**config.mk**
```make
export PLATFORM = asap7
export DESIGN_NAME = adder_result_accum
export DESIGN_NICKNAME = d
export VERILOG_FILES = /design/src/rtl/adder_result_accum.sv
export SDC_FILE = /design/constraint.sdc
export NUM_CORES = 1
export LEC_CHECK = 0
export BUFFER_PORTS_ARGS = -buffer_cell BUFx2_ASAP7_75t_R
export CORE_ASPECT_RATIO = 0.75
export CORE_MARGIN = 1
export CORE_UTILIZATION = 30
export CORNER = BC
export DETAILED_ROUTE_END_ITERATION = 10
export PLACE_DENSITY = 0.58
export SYNTH_ARGS = -nofsm -noshare
export SYNTH_HDL_FRONTEND = slang
export SYNTH_SLANG_ARGS = --single-unit
```
**constraint.sdc**
```tcl
# times in ps, capacitances in fF
create_clock -name clk -period 190 [get_ports clk]
set_input_delay 19 -clock clk [delete_from_list [all_inputs] [get_ports clk]]
set_output_delay 19 -clock clk [all_outputs]
set_load 5 [all_outputs]
```
**src/rtl/adder_result_accum.sv**
```systemverilog
// Accumulates COUNT adder results {cout,sum} per batch into a wrapping ACC_W-bit sum with a sticky overflow flag.
// Latency: one cycle per accepted sample; done pulses the cycle after sample COUNT. No backpressure: in_valid gaps stall the batch.
// Optional ACCUM_MAX_TRACK_EN tracks the largest sample in max_val; when undefined, max_val is tied to 0.
module adder_result_accum #(
    parameter int N     = 4,
    parameter int COUNT = 8,
    parameter int ACC_W = 8
) (
    input  logic             clk,
    input  logic             reset,
    input  logic             start,
    input  logic             in_valid,
    input  logic [N-1:0]     sum,
    input  logic             cout,
    output logic             busy,
    output logic             done,
    output logic [ACC_W-1:0] acc,
    output logic [7:0]       sample_cnt,
    output logic             ovf,
    output logic [N:0]       max_val
);

    typedef enum logic [1:0] {
        IDLE  = 2'd0,
        ACCUM = 2'd1,
        DONE  = 2'd2
    } state_t;

    state_t state, state_nxt;

    logic [N:0]       sample;
    logic [ACC_W:0]   acc_sum;
    logic             accept;
    logic             clear;
    logic             last;

    assign sample  = {cout, sum};
    assign acc_sum = {1'b0, acc} + {{(ACC_W - N){1'b0}}, sample};
    assign accept  = (state == ACCUM) && in_valid;
    assign clear   = start && ((state == IDLE) || (state == DONE));
    assign last    = accept && (sample_cnt == 8'(COUNT - 1));

    assign busy = (state == ACCUM);
    assign done = (state == DONE);

    always_ff @(posedge clk) begin
        if (reset) begin
            state <= IDLE;
        end else begin
            state <= state_nxt;
        end
    end

    always_comb begin
        state_nxt = state;
        case (state)
            IDLE:    if (start) state_nxt = ACCUM;
            ACCUM:   if (last)  state_nxt = DONE;
            DONE:    state_nxt = start ? ACCUM : IDLE;
            default: state_nxt = IDLE;
        endcase
    end

    // Bit ACC_W of acc_sum is the carry out of the accumulator; it latches ovf.
    always_ff @(posedge clk) begin
        if (reset || clear) begin
            acc        <= '0;
            sample_cnt <= '0;
            ovf        <= 1'b0;
        end else if (accept) begin
            acc        <= acc_sum[ACC_W-1:0];
            sample_cnt <= sample_cnt + 8'd1;
            ovf        <= ovf | acc_sum[ACC_W];
        end
    end

`ifdef ACCUM_MAX_TRACK_EN
    always_ff @(posedge clk) begin
        if (reset || clear) begin
            max_val <= '0;
        end else if (accept && (sample > max_val)) begin
            max_val <= sample;
        end
    end
`else
    assign max_val = '0;
`endif

endmodule

```
==> metrics, run 1 <==
outcome finished clean; FMAX 5340 MHz; remaining antenna violation count 0; Core Box Area 57.4 µm²; clk slew on worst S/H paths 26 ps; Sw Pwr 89.4 µW; sequential power share 0.475; Slew HR 0.808; clock buffer depth 2; area grow syn2layout 26.5%; reg2reg path depth 7; Gate power share 0.199; Setup Viol. Count Final 0; clock share of power 0.326; Final Max Slew Viols 0; CTS tree done; number of global-route vias before repair around 1300; Crit. Startpoint acc[0]; Setup WS post-layout between 2 and 3 ps; die area ~95 µm²; max-cap violation count 0; largest net degree at the start of global routing 12; Sw Ratio 0.274; dpl cell area 21.7 µm²; via count 1355; Worst setup EP type flop; FFs w/ async S/R, synth 0; worst vdd ir between 3 and 4 mV; layout cell share with drive strength beyond 1 0.439; Startpoint Class flop; vias per cell around 5.7; CTS Sinks 19; setup slack at placement 3.27 ps; HP Start start; width of the die about 11 µm; slew at the pin with the worst max-slew slack 61.4 ps; synth unique cells 37; Worst Setup Path Type flop to flop; routed length per instance 1.47 µm; FP Rows 24; Routed M3 length ~140 µm; routed wl M4 27 µm; Core Util, Final 0.395; final period utilization 0.985; Min Hold Slack 9.79 ps; Reg-to-Reg Start acc[0]; CTS root buf BUFx2; # nets final 200; Worst R2R End ovf; Leakage Power 15.0 nW; Post-synth top cells 23 x INVx1, 19 x DFFHQNx1, 14 x AND2x2; Crit path required time 216 ps; most common cell in the netlist INVx1; Final Cell Area 22.6 µm²; worst-skew pair later-pin latency 35 ps; pwr/cell area 14400 nW/µm²; post_cts resized 0; 1st-iter DRT viols 31; CP arrival approximately 210 ps; syn_area_per_cell 0.121 µm²; prevailing post-synth register cell DFFHQNx1; GPL Wtd Cong 0.510; synthesized cell area 17.9 µm²; post-synth top area share 0.309; total negative slack 0 ps; Pre-Repair DR Iteration Count 2; Syn Inst Count 148; M2 wire length 161 µm; antenna cells 0; sequential share of the synthesized area 0.309; CP endpoint ovf; Yosys top cell by area DFFHQNx1; dpl hpwl 280 µm; Final Hold Viols 0; minimum clock period 187 ps; Die H 8.69 µm; drt drc 0; final wirelength 348 µm; internal power 237 µW; clock buffer count from CTS 3; total grt overflow 0; Starting Density 0.312; number of synthesized register bits 19; Clock H-tree levels 1; Max FO, Critical Path 3; largest cells by area after synthesis DFFHQNx1 31%, AND2x2 6.8%, AO21x1 6.4%; I/O Buffers 27; Worst R2R Setup Slack 3 ps; I/O pin cnt 33; Setup Skew 2.73 ps; yosys warns 1; worst hold path type primary input to flop; first-pass GRT wire length 568 µm; Overall Global Routing Usage 0.0456
power groups by stage:
stage          logic, mW  clock network (mW)  registers [mW]
5_1_grt           0.0677               0.115           0.156
3_3_place_gp      0.0626                   0           0.161
2_1_floorplan     0.0497                   0           0.160
6_report          0.0649               0.106           0.155
3_5_place_dp      0.0624                   0           0.161
4_1_cts           0.0637               0.109           0.155
layout by cell type (no fill, tap or decap), types with 2 or more instances in the layout:
cell type and n:
BUFx2 32, INVx1 21, DFFHQNx1 19, AND2x2 13
AO21x1 13, BUFx3 12, NAND2x1 8, AND3x1 7
OR3x1 6, OR4x1 5, OA211x2 5, OAI21x1 5
TIELOx1 5, INVx2 4, AOI211x1 4, AND2x4 2
AOI21x1 2, XNOR2x2 2, OR4x2 2, NOR2x1 2
XNOR2x1 2
flip-flops by register name, indices dropped and copies added, names as in the netlist:
signal / cells
sample_cnt: 8
ovf: 1
state: 2
acc: 8
metrics by stage:
step,power (mW),cells
after global placement,0.224,227
after floorplan,0.210,152
after global routing,0.338,237
after detailed placement,0.224,227
after CTS,0.328,233
final,0.327,237
kinds of logic after synthesis:
group / count (synthesis) / synth area share
compound gates: 36 / 0.253
xor+xnor: 5 / 0.0464
fa+ha+maj: 2 / 0.0187
buf+inv: 34 / 0.101
flops: 19 / 0.309
other cells: 1 / 0.00244
simple gates: 51 / 0.269
final cells by class:
| class | count | area (µm²) |
|---|---|---|
| flip-flops and latches | 19 | 5.54 |
| clock buffers | 4 | 0.452 |
| inverters | 25 | 1.15 |
| well taps | 48 | 1.40 |
| multi-input cells | 94 | 10.6 |
| repair buffers | 42 | 3.31 |
| tie cells | 5 | 0.219 |
| fillers | 299 | 34.7 |
worst max-delay path, stage by stage, from the launching register on:
cell and delay [ps]:
DFFHQNx1 47, INVx2 10, AND2x4 15, FAx1 17, MAJx2 27, OA211x2 26
OR4x1 28, AOI21x1 9
routing by layer:
layer  up-vias  GRT usage  part of all wire
M6           0          0                 0
M7           -          0                 0
M5           0     0.0146             0.049
M2         700      0.116              0.46
M4          21     0.0217             0.078
M1         575          -                 -
M3          59     0.0726              0.41
worst min-delay path by stage:
stage	endpoint	slack, ps	depth (start not counted)
after floorplan	state[0]	15	1
after global placement	state[0]	33	2
after detailed placement	state[0]	33	2
after CTS	state[0]	9	4
after global routing	acc[0]	9	3
final	ovf	10	3
what timing repair did:
item,CTS,global route
hold buffers,2,0
setup endpoints to repair,0,2
setup buffers,0,4
hold endpoints to repair,1,0
Note: power is estimated with default switching activity, not from simulation.
==> run 2, diff against run 1 <==
--- a/config.mk
+++ b/config.mk
@@ -10,6 +10,7 @@
 export CORE_MARGIN = 1
 export CORE_UTILIZATION = 30
 export CORNER = BC
+export CTS_BUF_LIST = BUFx8_ASAP7_75t_R
 export DETAILED_ROUTE_END_ITERATION = 10
 export PLACE_DENSITY = 0.58
 export SYNTH_ARGS = -nofsm -noshare
==> metrics, run 2 (synthesized netlist as in run 1, its figures left out) <==
area grow syn2layout 25.2%; worst-skew pair later-pin latency between 30 and 40 ps; dpl cell area 21.7 µm²; remaining antenna violation count 0; Worst setup EP type flop; Setup Viol. Count Final 0; crit path cell chain INVx2, AND2x4, FAx1, MAJx2, OA211x2, OR4x1, AOI21x1; register area roughly 5.5 µm²; outcome finished clean; Overall Global Routing Usage 0.0461; routed wl M4 22 µm; CP arrival 209 ps; Crit. Startpoint acc[0]; Clock H-tree levels 1; clock buffer depth 2; minimum clock period 184 ps; antenna cells 0; CTS tree done; first-pass GRT wire length around 570 µm; post_cts resized 0; width of the die 10.9 µm; drt drc 0; clock buffer count from CTS 3; final wirelength 343 µm; Largest regs acc: 8 flops, sample_cnt: 8 flops, state: 2 flops; FP Rows 24; pwr/cell area around 15000 nW/µm²; most common cell after layout, fill and taps aside BUFx2; FMAX 5440 MHz; max-cap violation count 0; Final Cell Area between 20 and 25 µm²; Crit path required time roughly 220 ps; Reg-to-Reg Start acc[0]; CP max stage cell DFFHQNx1; layout cell share with drive strength beyond 1 0.427; worst vdd ir approximately 4.6 mV; CTS Sinks 19; Worst Setup Path Type flop to flop; Routed M3 length 137 µm; Die H 8.69 µm; via count 1354; 1st-iter DRT viols 30; die area 94.9 µm²; unrepaired setup endpoints after global routing no; # nets final 196; Final Max Slew Viols 0; Max FO, Critical Path 3; vias per cell around 5.8; max incr delay on CP 43 ps; Leakage Power 14.6 nW; I/O pin cnt 33; GPL Wtd Cong approximately 0.51; Worst R2R Setup Slack 6 ps; Core Box Area 57.4 µm²; CP endpoint ovf; Final Hold Viols 0; total grt overflow 0; reg2reg path depth 7; Slew HR 0.806; clk slew on worst S/H paths 12 ps; filler instances between 200 and 300; M2 wire length 164 µm; Startpoint Class flop; routed length per instance roughly 1.5 µm; final period utilization 0.967; worst hold path type primary input to flop; dpl hpwl 280 µm; slew at the pin with the worst max-slew slack between 60 and 70 ps; Setup Skew about 1.1 ps; largest net degree at the start of global routing 12; CTS root buf BUFx8; I/O Buffers 27; most frequent cells in the layout 29 x BUFx2, 21 x INVx1, 19 x DFFHQNx1; area of the multi-input gates 10.6 µm²; Worst R2R End ovf; Pre-Repair DR Iteration Count 2; Overall Power between 300 and 400 µW; number of global-route vias before repair ~1300; Starting Density 0.312
==> run 2: cell types whose count changed in the layout (fill, tap and decap cells not counted) <==
cell / delta
BUFx3: -4
BUFx2: -3
BUFx8: +3
BUFx12: -1
INVx2: +1
==> run 2: worst max-delay path, delay by kind of cell (launching register included) <==
family	cells	cell delay, ps
flops	1	43
fa+ha+maj	2	44
buf+inv	1	10
simple gates	2	43
compound gates	2	35
==> run 2: worst min path at each step <==
stage / endpoint / from / slack, ps / cells past startpoint
after floorplan: state[0] / reset / 15 / 1
after global placement: state[0] / reset / 33 / 2
after detailed placement: state[0] / reset / 33 / 2
after CTS: state[0] / start / 12 / 4
after global routing: ovf / start / 13 / 3
final: ovf / start / 12 / 3
==> run 2: power by group <==
part | total (mW) | internal, mW | switching [mW]
combinational | 0.0634 | 0.0264 | 0.0371
clock | 0.125 | 0.0733 | 0.0520
sequential | 0.157 | 0.154 | 0.00247
total | 0.346 | 0.254 | 0.0916
==> run 2: metrics by stage <==
| step | TNS (ps) | utilization | setup WS (ps) | hold slack (ps) | instances |
|---|---|---|---|---|---|
| floorplan | -9.43 | - | -4.89 | 15.3 | 152 |
| global placement | 0 | 0.378 | 5.05 | 33.1 | 227 |
| detailed placement | 0 | 0.378 | 3.27 | 32.9 | 227 |
| CTS | 0 | 0.391 | 5.97 | 11.8 | 233 |
| global route | 0 | 0.391 | 1.30 | 13.3 | 233 |
| finish | 0 | 0.391 | 6.32 | 12.1 | 233 |
==> run 2: per-layer routing <==
layer  up-vias  part of all wire  track usage
M2         702              0.48        0.116
M4          23             0.064       0.0217
M7           -                 0            0
M1         567                 -            -
M6           0                 0            0
M5           0             0.052       0.0173
M3          62              0.40       0.0726
==> run 2: final cells by class <==
| class | instances | share of cell area |
|---|---|---|
| Sequential cell | 19 | 0.247 |
| Clock inverter | 1 | 0.00260 |
| Timing Repair Buffer | 38 | 0.132 |
| Clock buffer | 3 | 0.0234 |
| Tie cell | 5 | 0.00975 |
| Tap cell | 48 | 0.0624 |
| Multi-Input combinational cell | 94 | 0.471 |
| Inverter | 25 | 0.0514 |
==> run 2: timing repair <==
item                                    CTS  global route
endpoints found under the setup margin    0             0
hold buffers                              2             0
setup buffers                             0             0
hold endpoints to repair                  1             0
==> run 3, diff against run 2 <==
--- a/config.mk
+++ b/config.mk
@@ -5,6 +5,7 @@
 export SDC_FILE = /design/constraint.sdc
 export NUM_CORES = 1
 export LEC_CHECK = 0
+export ABC_AREA = 1
 export BUFFER_PORTS_ARGS = -buffer_cell BUFx2_ASAP7_75t_R
 export CORE_ASPECT_RATIO = 0.75
 export CORE_MARGIN = 1
==> metrics, run 3 <==
Inst Count DP about 240; Worst setup EP type flop; Crit path required time approximately 220 ps; CP arrival approximately 200 ps; area grow syn2layout 21.7%; crit path cell chain INVx2, AND3x1, AND3x4, NAND2x2, NOR2x2, OAI21x1, NOR2x2; minimum clock period between 150 and 200 ps; total negative slack 0 ps; HP Start start; # nets final 204; internal power 253 µW; sequential power share 0.456; number of synthesized register bits 19; Overall Power 345 µW; Largest regs acc: 8 flops, sample_cnt: 8 flops, state: 2 flops; Global Route M4 Usage 0.0228; Startpoint Class flop; Worst Setup Path Type flop to flop; antenna cells 0; Setup Skew roughly 1.2 ps; CTS tree done; Worst R2R End sample_cnt[5]; vias per cell around 5.5; setup slack at placement between 10 and 15 ps; layout cell share with drive strength beyond 1 0.352; outcome finished clean; Syn Inst Count 160; clock share of power 0.358; Setup Viol. Count Final 0; Pre-Repair DR Iteration Count 4; most frequent cells in the layout 28 x BUFx2, 27 x INVx1, 19 x DFFHQNx1; clk slew on worst S/H paths approximately 11 ps; Setup WS post-layout 16.7 ps; Post-synth top cells 27 x INVx1, 19 x DFFHQNx1, 16 x NOR2x1; I/O Buffers 27; final period utilization 0.912; dpl hpwl between 200 and 300 µm; max-cap violation count 0; pwr/cell area around 15000 nW/µm²; 1st-iter DRT viols 11; Die H about 8.8 µm; slew at the pin with the worst max-slew slack between 50 and 60 ps; syn_area_per_cell 0.116 µm²; drt drc 0; WHS Endpoint state[0]; Reg-to-Reg Start state[0]; worst vdd ir 5.95 mV; largest cells by area after synthesis DFFHQNx1 30%, NOR2x1 7.6%, NAND2x1 6.6%; most common cell after layout, fill and taps aside BUFx2; largest net degree at the start of global routing 11; first-pass GRT wire length 575 µm; Worst R2R Setup Slack between 15 and 20 ps; M3 usage 0.0736; unrepaired setup endpoints after global routing no; Worst path most repeated cell NOR2x2; synthesized cell area 18.5 µm²; M2 GRT Util 0.116; clock buffer count from CTS 3; FMAX 5770 MHz; width of the die around 11 µm; post_cts resized 0; Final Cell Area around 23 µm²; global routing's busiest layer M2; CP max stage cell DFFHQNx1; GPL Wtd Cong 0.509; sequential share of the synthesized area 0.299; Sw Pwr 92.3 µW; I/O pin cnt 33; yosys warns 1; clock buffer depth 2; worst-skew pair later-pin latency 34 ps; CP bufs+invs 1; Gate power share 0.186; delay-heaviest family, CP simple AND/OR/NAND/NOR gates; prevailing post-synth register cell DFFHQNx1; final wirelength 344 µm; post-synth top area share 0.299; die area 97.4 µm²; Core Box Area 58.4 µm²; Slew HR 0.820; Sw Ratio 0.267; worst hold path type primary input to flop; CTS root buf BUFx8; Max FO, Critical Path 9; Leakage Power 13.8 nW; hold path cells 3; synth unique cells 31; number of global-route vias before repair between 1000 and 1500; remaining antenna violation count 0; Finished Layout Cells 241; routed length per instance between 1 and 1.5 µm; FFs w/ async S/R, synth 0; Final Max Slew Viols 0; filler instances 346; most common cell in the netlist INVx1; CTS Sinks 19; FP Rows 24; max incr delay on CP approximately 41 ps; via count 1335; total grt overflow 0; Clock H-tree levels 1; Overall Global Routing Usage 0.0459; Yosys top cell by area DFFHQNx1; Starting Density 0.317; reg2reg path depth 7; Final Hold Viols 0; dpl cell area 21.9 µm²
-- run 3: changes by cell type after synthesis, sizes merged, moves of 6 or more --
| cell | before | now |
|---|---|---|
| OR4 | 7 | 0 |
| OR3 | 7 | 1 |
| AOI21 | 2 | 8 |
| NAND2 | 8 | 15 |
| OA21 | 0 | 7 |
| NOR2 | 2 | 19 |
| AND2 | 15 | 9 |
-- run 3: metrics by stage --
stage               hold slack, ps   util
global route                  2.96  0.385
detailed placement            27.3  0.374
floorplan                     13.7      -
finish                        1.79  0.385
global placement              27.6  0.374
CTS                           2.04  0.385
-- run 3: cells by family (layout without fill, tap and decap cells) --
| logic type | Yosys count | after routing | share of synthesized area |
|---|---|---|---|
| compound gates | 37 | 37 | 0.220 |
| xor+xnor | 5 | 5 | 0.0433 |
| fa+ha+maj | 1 | 1 | 0.0110 |
| buf+inv | 39 | 68 | 0.112 |
| flops | 19 | 19 | 0.299 |
| other cells | 1 | 5 | 0.00236 |
| simple gates | 58 | 58 | 0.312 |
-- run 3: cell type report --
| cell class | instances | area [µm²] | share of cell area |
|---|---|---|---|
| tie cells | 5 | 0.219 | 0.00972 |
| clock inverters | 1 | 0.0437 | 0.00194 |
| inverters | 30 | 1.37 | 0.0609 |
| well taps | 48 | 1.40 | 0.0622 |
| clock buffers | 3 | 0.525 | 0.0233 |
| flip-flops and latches | 19 | 5.54 | 0.246 |
| multi-input cells | 101 | 10.8 | 0.482 |
| repair buffers | 34 | 2.57 | 0.114 |
-- run 3: worst max-delay path by stage --
stage               depth (start not counted)     start            end
finish                                      7  state[0]  sample_cnt[5]
floorplan                                   9    acc[1]         acc[6]
detailed placement                          7  state[0]  sample_cnt[5]
CTS                                         7  state[0]  sample_cnt[5]
global placement                            9    sum[0]         acc[4]
global route                                7  state[0]  sample_cnt[5]
-- run 3: per-layer routing --
metal,vias to the layer above,wire [µm]
M7,-,0
M6,0,0
M5,0,15
M4,19,30
M3,69,139
M2,689,159
M1,558,-
-- run 3: timing repair --
action | in CTS | in global routing
setup buffers | 0 | 0
hold buffers | 1 | 0
endpoints found under the hold margin | 1 | 0
endpoints found under the setup margin | 0 | 0
-- run 3: power groups by stage --
stage	clock network, mW	registers (mW)	logic [mW]
global route	0.130	0.157	0.0673
global placement	0	0.162	0.0639
finish	0.124	0.157	0.0642
floorplan	0	0.162	0.0519
CTS	0.126	0.157	0.0646
detailed placement	0	0.162	0.0640
-- run 3: worst reg2reg max path, stage by stage, from the launching register on --
cell and delay [ps]:
DFFHQNx1 41, INVx2 12, AND3x1 41, AND3x4 30, NAND2x2 9, NOR2x2 11, OAI21x1 12, NOR2x2 8
